[config.mk]
export PLATFORM = asap7
export DESIGN_NAME = jzjpcc_execute_stage_flat
export DESIGN_NICKNAME = d
export VERILOG_FILES = /design/src/rtl/jzjpcc_execute_stage_if.sv /design/src/rtl/jzjpcc_execute_stage.sv /design/src/flat_wrapper.sv
export SDC_FILE = /design/constraint.sdc
export NUM_CORES = 1
export LEC_CHECK = 0
export BUFFER_PORTS_ARGS = -buffer_cell BUFx2_ASAP7_75t_R
export CORE_ASPECT_RATIO = 1.25
export CORE_UTILIZATION = 40
export CORNER = BC
export CTS_CLUSTER_SIZE = 20
export DETAILED_ROUTE_END_ITERATION = 10
export SKIP_LAST_GASP = 1
export SLEW_MARGIN = 20
export SYNTH_ARGS = -nofsm -noshare
export SYNTH_HDL_FRONTEND = slang
export SYNTH_SLANG_ARGS = --single-unit
export TNS_END_PERCENT = 20
[constraint.sdc]
# times in ps, capacitances in fF
create_clock -name clock -period 915 [get_ports clock]
set_input_delay 91.5 -clock clock [delete_from_list [all_inputs] [get_ports clock]]
set_output_delay 91.5 -clock clock [all_outputs]
set_load 2 [all_outputs]
[src/rtl/jzjpcc_execute_stage_if.sv]
// Decode-to-execute bundle for the jzjpcc pipeline.
// Carries one decoded instruction: operand values, immediate, word-aligned PC,
// register addresses and the ALU / memory / writeback control fields.
// Modports: decode drives the bundle, execute samples it.
interface jzjpcc_execute_if #(
    parameter int PC_MAX_B = 15
);
    logic [31:0]       immediate;
    logic [31:0]       rs1;
    logic [31:0]       rs2;
    logic [PC_MAX_B:2] currentPC;
    logic [4:0]        rdAddr;
    logic [4:0]        rs1Addr;
    logic [4:0]        rs2Addr;
    logic [2:0]        aluOperation;
    logic              aluMod;
    logic [1:0]        aluMuxMode;
    logic              memoryWriteEnable;
    logic              rdSource;
    logic              rdWriteEnable;

    modport execute (
        input immediate, rs1, rs2, currentPC, rdAddr, rs1Addr, rs2Addr,
              aluOperation, aluMod, aluMuxMode, memoryWriteEnable, rdSource,
              rdWriteEnable
    );

    modport decode (
        output immediate, rs1, rs2, currentPC, rdAddr, rs1Addr, rs2Addr,
               aluOperation, aluMod, aluMuxMode, memoryWriteEnable, rdSource,
               rdWriteEnable
    );
endinterface

[src/rtl/jzjpcc_execute_stage.sv]
// Execute stage of the jzjpcc pipeline: ID/EX register, operand forwarding,
// ALU, load-use hazard detection and the EX/MEM register.
// Ports:
//   clock, reset          sole clock; synchronous active-low reset
//   fromDecode            decoded instruction (execute modport)
//   stall                 hold ID/EX, push a bubble into EX/MEM
//   flush                 push a bubble into ID/EX (wins over stall)
//   wbRdAddr/WriteEnable/Data   writeback-stage forwarding source
//   *_memory              EX/MEM register outputs
//   loadUseHazard         ID/EX reads a register still being loaded in EX/MEM
module jzjpcc_execute_stage #(
    parameter int PC_MAX_B = 15
) (
    input  logic        clock,
    input  logic        reset,
    jzjpcc_execute_if.execute fromDecode,
    input  logic        stall,
    input  logic        flush,
    input  logic [4:0]  wbRdAddr,
    input  logic        wbRdWriteEnable,
    input  logic [31:0] wbRdData,
    output logic [31:0] aluResult_memory,
    output logic [31:0] rs2_memory,
    output logic [4:0]  rdAddr_memory,
    output logic        memoryWriteEnable_memory,
    output logic        rdSource_memory,
    output logic        rdWriteEnable_memory,
    output logic        loadUseHazard
);
    typedef struct packed {
        logic [31:0]       immediate;
        logic [31:0]       rs1;
        logic [31:0]       rs2;
        logic [PC_MAX_B:2] pc;
        logic [4:0]        rd_addr;
        logic [4:0]        rs1_addr;
        logic [4:0]        rs2_addr;
        logic [2:0]        alu_op;
        logic              alu_mod;
        logic [1:0]        mux_mode;
        logic              mem_we;
        logic              rd_source;
        logic              rd_we;
    } idex_t;

    idex_t       idex;
    idex_t       dec;
    logic [31:0] fwd_rs1;
    logic [31:0] fwd_rs2;
    logic [31:0] op_a;
    logic [31:0] op_b;
    logic [31:0] alu_out;

    always_comb begin
        dec           = '0;
        dec.immediate = fromDecode.immediate;
        dec.rs1       = fromDecode.rs1;
        dec.rs2       = fromDecode.rs2;
        dec.pc        = fromDecode.currentPC;
        dec.rd_addr   = fromDecode.rdAddr;
        dec.rs1_addr  = fromDecode.rs1Addr;
        dec.rs2_addr  = fromDecode.rs2Addr;
        dec.alu_op    = fromDecode.aluOperation;
        dec.alu_mod   = fromDecode.aluMod;
        dec.mux_mode  = fromDecode.aluMuxMode;
        dec.mem_we    = fromDecode.memoryWriteEnable;
        dec.rd_source = fromDecode.rdSource;
        dec.rd_we     = fromDecode.rdWriteEnable;
    end

    // A load in EX/MEM has no data yet, so only ALU results forward from there.
    function automatic logic [31:0] forward(
        input logic [4:0]  addr,
        input logic [31:0] raw,
        input logic [4:0]  mem_addr,
        input logic        mem_we,
        input logic        mem_src,
        input logic [31:0] mem_data,
        input logic [4:0]  wb_addr,
        input logic        wb_we,
        input logic [31:0] wb_data
    );
        logic [31:0] val;
        val = raw;
        if (addr != 5'd0) begin
            if (mem_we && !mem_src && (mem_addr == addr)) begin
                val = mem_data;
            end else if (wb_we && (wb_addr == addr)) begin
                val = wb_data;
            end
        end
        return val;
    endfunction

    always_comb begin
        fwd_rs1 = forward(idex.rs1_addr, idex.rs1, rdAddr_memory, rdWriteEnable_memory,
                          rdSource_memory, aluResult_memory, wbRdAddr, wbRdWriteEnable, wbRdData);
        fwd_rs2 = forward(idex.rs2_addr, idex.rs2, rdAddr_memory, rdWriteEnable_memory,
                          rdSource_memory, aluResult_memory, wbRdAddr, wbRdWriteEnable, wbRdData);
    end

    always_comb begin
        op_a = fwd_rs1;
        case (idex.mux_mode)
            2'b10:   op_a = 32'({idex.pc, 2'b00});
            2'b11:   op_a = 32'd0;
            default: op_a = fwd_rs1;
        endcase
        op_b = (idex.mux_mode == 2'b00) ? fwd_rs2 : idex.immediate;
    end

    always_comb begin
        alu_out = 32'd0;
        case (idex.alu_op)
            3'b000: alu_out = idex.alu_mod ? (op_a - op_b) : (op_a + op_b);
            3'b001: alu_out = op_a << op_b[4:0];
            3'b010: alu_out = {31'd0, ($signed(op_a) < $signed(op_b))};
            3'b011: alu_out = {31'd0, (op_a < op_b)};
            3'b100: alu_out = op_a ^ op_b;
            3'b101: alu_out = idex.alu_mod ? 32'($signed(op_a) >>> op_b[4:0])
                                           : (op_a >> op_b[4:0]);
            3'b110: alu_out = op_a | op_b;
            default: alu_out = op_a & op_b;
        endcase
    end

    always_comb begin
        loadUseHazard = rdWriteEnable_memory && rdSource_memory && (rdAddr_memory != 5'd0)
                        && ((rdAddr_memory == idex.rs1_addr) || (rdAddr_memory == idex.rs2_addr));
    end

    always_ff @(posedge clock) begin
        if (!reset) begin
            idex                     <= '0;
            aluResult_memory         <= 32'd0;
            rs2_memory               <= 32'd0;
            rdAddr_memory            <= 5'd0;
            memoryWriteEnable_memory <= 1'b0;
            rdSource_memory          <= 1'b0;
            rdWriteEnable_memory     <= 1'b0;
        end else begin
            if (flush) begin
                idex <= '0;
            end else if (!stall) begin
                idex <= dec;
            end

            if (stall) begin
                aluResult_memory         <= 32'd0;
                rs2_memory               <= 32'd0;
                rdAddr_memory            <= 5'd0;
                memoryWriteEnable_memory <= 1'b0;
                rdSource_memory          <= 1'b0;
                rdWriteEnable_memory     <= 1'b0;
            end else begin
                aluResult_memory         <= alu_out;
                rs2_memory               <= fwd_rs2;
                rdAddr_memory            <= idex.rd_addr;
                memoryWriteEnable_memory <= idex.mem_we;
                rdSource_memory          <= idex.rd_source;
                rdWriteEnable_memory     <= idex.rd_we;
            end
        end
    end
endmodule
[src/flat_wrapper.sv]
// flat-port wrapper written by rule: the top's interface ports become plain ports
module jzjpcc_execute_stage_flat 
#(
    parameter int PC_MAX_B = 15
)
  (clock, reset, stall, flush, wbRdAddr, wbRdWriteEnable, wbRdData, aluResult_memory, rs2_memory, rdAddr_memory, memoryWriteEnable_memory, rdSource_memory, rdWriteEnable_memory, loadUseHazard, fromDecode_immediate, fromDecode_rs1, fromDecode_rs2, fromDecode_currentPC, fromDecode_rdAddr, fromDecode_rs1Addr, fromDecode_rs2Addr, fromDecode_aluOperation, fromDecode_aluMod, fromDecode_aluMuxMode, fromDecode_memoryWriteEnable, fromDecode_rdSource, fromDecode_rdWriteEnable);
  jzjpcc_execute_if #(.PC_MAX_B(PC_MAX_B)) fromDecode_i ();
  input  logic clock;
  input  logic reset;
  input  logic stall;
  input  logic flush;
  input  logic [4:0] wbRdAddr;
  input  logic wbRdWriteEnable;
  input  logic [31:0] wbRdData;
  output logic [31:0] aluResult_memory;
  output logic [31:0] rs2_memory;
  output logic [4:0] rdAddr_memory;
  output logic memoryWriteEnable_memory;
  output logic rdSource_memory;
  output logic rdWriteEnable_memory;
  output logic loadUseHazard;
  input wire logic [$bits(fromDecode_i.immediate)-1:0] fromDecode_immediate;
  input wire logic [$bits(fromDecode_i.rs1)-1:0] fromDecode_rs1;
  input wire logic [$bits(fromDecode_i.rs2)-1:0] fromDecode_rs2;
  input wire logic [$bits(fromDecode_i.currentPC)-1:0] fromDecode_currentPC;
  input wire logic [$bits(fromDecode_i.rdAddr)-1:0] fromDecode_rdAddr;
  input wire logic [$bits(fromDecode_i.rs1Addr)-1:0] fromDecode_rs1Addr;
  input wire logic [$bits(fromDecode_i.rs2Addr)-1:0] fromDecode_rs2Addr;
  input wire logic [$bits(fromDecode_i.aluOperation)-1:0] fromDecode_aluOperation;
  input wire logic [$bits(fromDecode_i.aluMod)-1:0] fromDecode_aluMod;
  input wire logic [$bits(fromDecode_i.aluMuxMode)-1:0] fromDecode_aluMuxMode;
  input wire logic [$bits(fromDecode_i.memoryWriteEnable)-1:0] fromDecode_memoryWriteEnable;
  input wire logic [$bits(fromDecode_i.rdSource)-1:0] fromDecode_rdSource;
  input wire logic [$bits(fromDecode_i.rdWriteEnable)-1:0] fromDecode_rdWriteEnable;
  assign fromDecode_i.immediate = fromDecode_immediate;
  assign fromDecode_i.rs1 = fromDecode_rs1;
  assign fromDecode_i.rs2 = fromDecode_rs2;
  assign fromDecode_i.currentPC = fromDecode_currentPC;
  assign fromDecode_i.rdAddr = fromDecode_rdAddr;
  assign fromDecode_i.rs1Addr = fromDecode_rs1Addr;
  assign fromDecode_i.rs2Addr = fromDecode_rs2Addr;
  assign fromDecode_i.aluOperation = fromDecode_aluOperation;
  assign fromDecode_i.aluMod = fromDecode_aluMod;
  assign fromDecode_i.aluMuxMode = fromDecode_aluMuxMode;
  assign fromDecode_i.memoryWriteEnable = fromDecode_memoryWriteEnable;
  assign fromDecode_i.rdSource = fromDecode_rdSource;
  assign fromDecode_i.rdWriteEnable = fromDecode_rdWriteEnable;
  jzjpcc_execute_stage #(.PC_MAX_B(PC_MAX_B)) u_core (.clock(clock), .reset(reset), .fromDecode(fromDecode_i), .stall(stall), .flush(flush), .wbRdAddr(wbRdAddr), .wbRdWriteEnable(wbRdWriteEnable), .wbRdData(wbRdData), .aluResult_memory(aluResult_memory), .rs2_memory(rs2_memory), .rdAddr_memory(rdAddr_memory), .memoryWriteEnable_memory(memoryWriteEnable_memory), .rdSource_memory(rdSource_memory), .rdWriteEnable_memory(rdWriteEnable_memory), .loadUseHazard(loadUseHazard));
endmodule
* Word-level counts from Yosys, hierarchy flattened
Cells that the tools add are included. Widths: inputs -> output; s select.
Word-level totals: logic and storage cells 70, input port bits 176, bits in registers 206
Operators by class: add/subtract/negate cells 2, magnitude comparators 2, reduce and logical (&&, ||, !) cells 17, eq/ne operators 12, shift operators 3, bitwise gates (word level) 4, muxes and demuxes 11
Operators with widths (count):
- $mux 32 | 9
- $pmux 32 s7 | 1
- $lt 32x32->1 | 2
- $pmux 32 s2 | 1
- $add 32x32->32 | 1
- $and 32x32->32 | 1
- $or 32x32->32 | 1
- $shl 32x5->32 | 1
- $shr 32x5->32 | 1
- $sshr 32x5->32 | 1
- $sub 32x32->32 | 1
- $xor 32x32->32 | 1
- $eq 5x5->1 | 4
- $reduce_bool 5->1 | 3
- $eq 3x3->1 const B | 3
- $logic_and 1x1->1 | 8
- $eq 3x2->1 const B | 2
- $eq 2x2->1 const B | 2
- $reduce_or 2->1 | 2
- $eq 3x1->1 const B | 1
- $logic_not 3->1 | 1
- $logic_not 2->1 | 1
- $logic_not 1->1 | 1
- $logic_or 1x1->1 | 1
- $not 1->1 | 1

* Depth between registers and ports, before layout
Gate-level depths: netlist (run 1).
depth after elaboration 9, mapped depth 22, gate-level depth less buffers 17

* Least setup slack after synthesis (run 1)
Ideal clock, no wire load.
path type input to register, start input wbRdAddr[2], end register u_core.aluResult_memory[20], arrival time 550.1 ps, path slack 349.5 ps, setup time 15.3 ps, data required time 899.7 ps, buffers on the path 3, stages 20, path through XOR2x2 > AND5x2 > OA211x2 > AO32x1 > AOI221x1 > INVx3 > BUFx4f > BUFx3 > BUFx2 > FAx1 > OR2x2 > AO21x1 > AO32x1 > AO32x1 > AO21x1 > AO21x1 > AO21x1 > OA21x2 > XNOR2x2 > AO22x1
Between the ends: word-level cells in the longest chain between the ends 9, elaborated cells between the ends (all ways) 23, those cells by class add/sub (2); eq/ne (2); shift (3); mux (11); bitwise (3); reduce/logical (2)
Ends and longest elaborated chain:
- from (decl) | RTL line flat_wrapper.sv:12 | input logic [4:0] wbRdAddr;
- $eq 5x5->1 | RTL line jzjpcc_execute_stage.sv:88 | end else if (wb_we && (wb_addr == addr)) begin
- $logic_and 1x1->1 | RTL line jzjpcc_execute_stage.sv:88
- $mux 32 | RTL line jzjpcc_execute_stage.sv:88
- $mux 32 | RTL line jzjpcc_execute_stage.sv:86 | if (mem_we && !mem_src && (mem_addr == addr)) begin
- $mux 32 | RTL line jzjpcc_execute_stage.sv:85 | if (addr != 5'd0) begin
- $pmux 32 s2 / $mux 32 (equally long branches) | RTL line jzjpcc_execute_stage.sv:104, jzjpcc_execute_stage.sv:109
- $add 32x32->32, or another cell as far along | RTL line jzjpcc_execute_stage.sv:115 | 3'b000: alu_out = idex.alu_mod ? (op_a - op_b) : (op_a + op_b);
- $mux 32, on equally long branches | RTL line jzjpcc_execute_stage.sv:115, jzjpcc_execute_stage.sv:120
- $pmux 32 s7 * | RTL line jzjpcc_execute_stage.sv:114 | case (idex.alu_op)
- to (signal assigned) | RTL line jzjpcc_execute_stage.sv:156 | aluResult_memory <= alu_out;
- to (decl) | RTL line jzjpcc_execute_stage.sv:22 | output logic [31:0] aluResult_memory,
Mark *: on every way between the ends. The rest lies on a longest branch, timed or not. A chain may end at the register's enable or synchronous reset.

* Worst setup path in the final report (run 1)
start register u_core.idex[13] in the netlist's numbering, end register u_core.aluResult_memory[30]
Between the ends: word-level cells in the longest chain between the ends 9, elaborated cells between the ends (all ways) 20, those cells by class add/sub (2); eq/ne (2); shift (3); mux (7); bitwise (3); reduce/logical (3)
Ends and longest elaborated chain:
- from (decl) | RTL line jzjpcc_execute_stage.sv:46 | idex_t idex;
- from (signal assigned) | RTL line jzjpcc_execute_stage.sv:134 | idex <= '0;
- from (signal assigned) | RTL line jzjpcc_execute_stage.sv:143 | idex <= '0;
- from (signal assigned) | RTL line jzjpcc_execute_stage.sv:145 | idex <= dec;
- $eq 5x5->1 | RTL line jzjpcc_execute_stage.sv:88
- $logic_and 1x1->1 | RTL line jzjpcc_execute_stage.sv:88
- $mux 32 | RTL line jzjpcc_execute_stage.sv:88
- $mux 32 | RTL line jzjpcc_execute_stage.sv:86
- $mux 32 * | RTL line jzjpcc_execute_stage.sv:85
- $mux 32 * | RTL line jzjpcc_execute_stage.sv:109 | op_b = (idex.mux_mode == 2'b00) ? fwd_rs2 : idex.immediate;
- $add 32x32->32, or another cell as far along | RTL line jzjpcc_execute_stage.sv:115
- $mux 32, on equally long branches | RTL line jzjpcc_execute_stage.sv:115, jzjpcc_execute_stage.sv:120
- $pmux 32 s7 * | RTL line jzjpcc_execute_stage.sv:114
Marks and branches as above.

==> results of run 1 <==
==> stage by stage <==
step	std cells	utilization, %	hold WS [ps]	cell area, um2	total power [mW]
floorplan	2899	-	36.4	342	0.853
global placement	3204	41.4	37.5	351	0.941
detailed placement	3204	41.4	37.6	351	0.944
CTS	3223	42.0	34.1	356	1.20
global route	3227	42.1	34.0	357	1.24
finish	3227	42.1	33.9	357	1.22
==> sequential cells by signal, indices dropped and copies added, names as in the netlist <==
register	flops
u_core.memoryWriteEnable_memory	1
u_core.rdSource_memory	1
u_core.rs2_memory	32
u_core.rdAddr_memory	5
u_core.aluResult_memory	32
u_core.idex	134
u_core.rdWriteEnable_memory	1
==> kinds of logic (layout without fill, tap and decap cells) <==
group,Yosys count,in the layout
xor gates and xnor gates,73,73
DFF,206,206
adders and majority gates,52,52
AOI/OAI and AO/OA,1156,1156
and+or+nand+nor,981,981
buffers and inverters,431,458
==> metal layers <==
metal	wire [um]	global-route usage [%]	up-vias
M5	722	5.21	12
M1	-	-	10800
M4	1730	4.73	473
M7	14	0.148	-
M2	4160	31.8	17400
M6	6	0	2
M3	6380	31.8	3105
==> cell usage in the layout, fill, tap and decap left out, drive strengths merged, types with 26 or more instances in the layout <==
cell and count:
OR3 83, AO21 200, OR2 105, AO221 73, AOI22 34, AO32 55
OA31 33, AO22 27, OA21 148, AOI211 26, AND2 207, OR4 27
AO211 31, AND3 119, OAI21 90, BUF 288, AOI221 29, XNOR2 53
OA211 272, NAND2 256, DFFHQN 206, AOI21 50, AND4 49, NOR2 101
MAJ 50, INV 169
==> cell type report <==
cell class | count | area, um2 | share of cell area [%]
clock buffers | 17 | 4.52 | 1.27
well taps | 301 | 8.78 | 2.46
multi-input cells | 2262 | 255 | 71.5
flip-flops and latches | 206 | 60.1 | 16.8
clock inverters | 2 | 0.394 | 0.110
inverters | 168 | 7.41 | 2.08
repair buffers | 271 | 20.6 | 5.77
==> where the power goes <==
part           total, mW  switching (mW)  internal (mW)
logic              0.573           0.327          0.246
clock network      0.269           0.131          0.139
registers          0.376          0.0178          0.358
total               1.22           0.475          0.743
==> worst max-delay path by stage <==
stage | from | end | slack, ps | cells past startpoint
6_report | u_core.idex[13] | u_core.aluResult_memory[30] | 188 | 13
3_5_place_dp | u_core.idex[13] | u_core.aluResult_memory[24] | 204 | 13
2_1_floorplan | wbRdAddr[2] | u_core.aluResult_memory[20] | 350 | 20
5_1_grt | u_core.idex[13] | u_core.aluResult_memory[30] | 186 | 13
4_1_cts | u_core.idex[13] | u_core.aluResult_memory[30] | 205 | 13
3_3_place_gp | u_core.idex[13] | u_core.aluResult_memory[30] | 208 | 13
==> flow_summary.ini, run 1 <==
[cells_and_area]
nNetsFinal = 3101
drive_gt1_share_pct = 44.0
antenna_cells = 0
nFillCells = 4245
area_growth_pct = 4.13

[clocking]
cts_buffers = 14
cts_hold_buffers = 0
cts_sinks = 206
h-tree-depth = 1
root_buffer = BUFx8
clkTransAtPathRegs_ps = 13
cts_tree = done
cts_resized = 0
postCtsSetupRepairBufs = 0
clk_path_buf_depth = 3
clock_latency_ps = 68

[power_and_ir_drop]
cellPowerDensity_mw_per_mm2 = 3420
power.leakage_nw = 244
irDropWorstVdd_mv = 1.67

[worst_hold_path]
holdPathStages = 1
hold_start = u_core.idex[0]
min_to = u_core.rdWriteEnable_memory
min_path_type = flop to flop

[critical_path]
critical-path-slowest-cell = AO32x1
cp_cell_sequence = XNOR2x2, AND5x1, AO32x1, NAND2x1, AO222x2, NAND2x1, AO32x1, AND4x1, OA211x2, NOR2x1, OA21x2, OR5x1, NAND3x1
critPathTopFamily = simple AND/OR/NAND/NOR gates
critPathMaxFanout = 57
reg2reg_depth = 13
reg2reg_from = u_core.idex[13]
endpoint_kind = flop
worstSetupPathType = flop to flop
r2r-end = u_core.aluResult_memory[30]
crit_arrival_ps = 779
rrSetupSlack_ps = 188
cpPeakStageDelay_ps = 108
cp.required_ps = 967
start_kind = flop
crit_buf_inv = 0

[timing]
fin_ws_ps = 188
rsz0062_at_grt = false
max_freq_mhz = 1380
finalClockSkew_ps = 7.81
setup_viol = 0
post-route-period-util_pct = 79.4
finalHoldViolations = 0
fin_crit_ps = 727
maxSlewHeadroom_pct = 20.1
fin_setup_tns_ps = 0
worst_pin_slew_ps = 256
slew_viol_final = 0

[logic_synthesis]
synth_ff_type = DFFHQNx1
ys_types = 50
yosys.area_share.simple_pct = 26.0
synth-seq-cells = 206
synthAdderAreaFrac_pct = 2.04
synth_top_cell_by_area = DFFHQNx1
ys_seq_area_share_pct = 17.5
mappedNetlistArea_um2 = 342
synthDominantCellAreaShare_pct = 17.5
yosys_warnings = 1
async_flop_share_pct = 0
synth_most_common_cell = OA211x2
synth_common_cells = OA211x2, NAND2x1, BUFx2, DFFHQNx1, AND2x2
syn_area_per_cell_um2 = 0.118
syn_nets = 3077
synth_xor_area_share_pct = 3.42
synth_comb_area_leader = compound AO/OA/AOI/OAI gates
yosys-top-cells-area = DFFHQNx1, OA211x2, NAND2x1
syn_inst = 2899
synth_compound_area_share_pct = 42.9

[global_routing]
grt_pass1_wl_um = 17900
grt-ovfl-total = 0
grt_pass1_vias = 26900
grt_use_total_pct = 15.2
grt_max_degree = 104

[placement]
port_buffers = 248
hpwl_um = 10300
globalplace.congestion = 0.681
place_ws_ps = 204

[die]
fp.dieW_um = 28.2
num_rows = 120
dieArea_um2 = 978
initial_utilization_pct = 40.4
coreArea_um2 = 847
pin_count = 249
dieHeight_um = 34.7

[detailed_routing]
wl_per_cell_um = 4.03
drtAntennaViolNets = 0
firstDrtPassIters = 4
drtIter0Drc = 1024
wl_um = 13000
via_per_inst = 9.87
drc = 0
vias = 31800

[outcome]
status = finished, final reports clean

[job]
cap_violations = 0
Power figures use the tool's default switching activity.
==> inputs of run 2 (changes only) <==
ABC_AREA = 1   (was not set)
clock period = 725 ps   (was 915 ps; I/O delays follow)
==> flow_summary.ini, run 2 <==
[clocking]
cts_tree = done
cts_sinks = 206
clock_latency_ps = 70
cts_buffers = 14
cts_resized = 0
clk_path_buf_depth = 3
postCtsSetupRepairBufs = 0
clkTransAtPathRegs_ps = 18
h-tree-depth = 1
cts_hold_buffers = 0
root_buffer = BUFx8

[placement]
globalplace.congestion = 0.662
port_buffers = 248
dp.cells = 3923
hpwl_um = 11300
place_ws_ps = 136
placed_area_um2 = 389

[die]
dieArea_mm2 = 0.00106
dieHeight_um = 36.1
num_rows = 126
coreArea_um2 = 926
pin_count = 249
fp.dieW_um = 29.3
initial_utilization_pct = 40.2

[power_and_ir_drop]
cellPowerDensity_mw_per_mm2 = 5090
irDropWorstVdd_mv = 2.17
power.leakage_nw = 253
p_total_mw = 2.00

[timing]
hold_slack_ps = 20.8
setup_viol = 0
post-route-period-util_pct = 81.0
rsz0062_at_grt = false
worst_pin_slew_ps = 213
maxSlewHeadroom_pct = 33.4
fin_ws_ps = 138
slew_viol_final = 0
finalHoldViolations = 0
fin_crit_ps = 587
max_freq_mhz = 1700
fin_setup_tns_ps = 0
finalClockSkew_ps = 8.41

[detailed_routing]
wl_m2_um = 4270
wl_per_cell_um = 3.39
vias = 31200
drtIter0Drc = 487
drc = 0
firstDrtPassIters = 4
wl_m4_um = 1210
wl_m3_um = 7170
wl_um = 13400
via_per_inst = 7.92
drtAntennaViolNets = 0

[logic_synthesis]
syn_area_per_cell_um2 = 0.106
synth_xor_area_share_pct = 3.28
synthDominantCellAreaShare_pct = 16.1
synth_most_common_cell = NAND2x1
mappedNetlistArea_um2 = 372
syn_inst = 3506
synthAdderAreaFrac_pct = 0.568
yosys-top-cells-area = DFFHQNx1, AOI21x1, NAND2x1
synth_comb_area_leader = compound AO/OA/AOI/OAI gates
ys_seq_area_share_pct = 16.1
synth_ff_type = DFFHQNx1
ys_types = 45
syn_nets = 3684
synth_top_cell_by_area = DFFHQNx1
synth_common_cells = NAND2x1, INVx1, NOR2x1, AOI21x1, OAI21x1
async_flop_share_pct = 0
synth_compound_area_share_pct = 38.0
yosys.area_share.simple_pct = 32.2
yosys_warnings = 1
synth-seq-cells = 206

[global_routing]
grt_pass1_wl_um = 18400
grt-ovfl-total = 0
grt_max_degree = 109
grt_use_total_pct = 14.7
grt_pass1_vias = 27600

[cells_and_area]
nNetsFinal = 3803
regMostFlops = u_core.idex
final_cell_mix = NAND2x1, INVx1, NOR2x1
design_area_um2 = 394
area_growth_pct = 5.79
seq_area_um2 = 60.1
multi_input_area_um2 = 276
nFillCells = 5168
utilization_pct = 42.6
largest_reg_flops = 134
fin_cells = 3942
antenna_cells = 0
largestRegisters = u_core.idex x134, u_core.aluResult_memory x32, u_core.rs2_memory x32
layout_commonest_cell = NAND2x1
drive_gt1_share_pct = 24.2

[outcome]
status = finished, final reports clean

[critical_path]
crit_arrival_ps = 643
cpPeakStageDelay_ps = 68
start_kind = flop
crit_buf_inv = 3
critPathTopFamily = simple AND/OR/NAND/NOR gates
rrSetupSlack_ps = 138
cp_cell_sequence = XNOR2x1, NOR2x2, INVx2, NOR2x2, AOI21x1, OAI21x1, NAND2x1, AOI21x1, BUFx3, NOR2x1, INVx1, AO221x1, OA21x2, NAND2x1, OAI21x1, AOI21x1
endpoint_kind = flop
crit_top_cell = AOI21x1
cp.required_ps = 781
worstSetupPathType = flop to flop
critical-path-slowest-cell = NOR2x1
critPathMaxFanout = 50

[job]
cap_violations = 0

[worst_hold_path]
min_path_type = primary input to flop
## run 2: changes by cell type after synthesis, sizes merged, moves of 57 or more
cell,change
OA211,-209
BUF,-85
OR3,-77
AO221,-59
AND2,-132
OAI21,+268
NOR2,+373
AND3,-57
INV,+333
OR2,-98
NAND2,+312
OA21,+98
AOI21,+362
## run 2: path summary, 6_finish.rpt
kind / end / startpoint / cells after the start
worst min register to register: u_core.rdAddr_memory[0] / u_core.idex[19] / 1
worst min-delay path: u_core.idex[47] / fromDecode_rs2[9] / 2
worst max register to register: u_core.aluResult_memory[2] / u_core.idex[11] / 16
worst max-delay path: u_core.aluResult_memory[2] / u_core.idex[11] / 16
## run 2: report_power, final
| part | internal [mW] | switching [mW] |
|---|---|---|
| clock | 0.166 | 0.172 |
| combinational | 0.398 | 0.794 |
| sequential | 0.455 | 0.0205 |
| total | 1.02 | 0.986 |
## run 2: kinds of logic after synthesis
family | after synthesis
buffers and inverters | 679
adder cells (fa/ha/maj) | 15
flip-flops | 206
AO/OA/AOI/OAI | 1267
XOR/XNOR | 76
AND/OR/NAND/NOR | 1263
## run 2: layout make-up
type	count	area share (%)
multi-input combinational	2621	70.0
sequential	206	15.2
inverter	501	5.64
timing repair buffer	281	5.49
tap	316	2.34
clock buffer	15	1.06
clock inverter	2	0.185
## run 2: layer usage
metal | track usage, % | part of all wire (%) | vias up
M2 | 28.5 | 32 | 17400
M1 | - | - | 11600
M6 | 0.0528 | 0.037 | 7
M5 | 4.83 | 5.1 | 7
M7 | 0.162 | 0.13 | -
M3 | 33.6 | 54 | 1924
M4 | 3.62 | 9.1 | 308
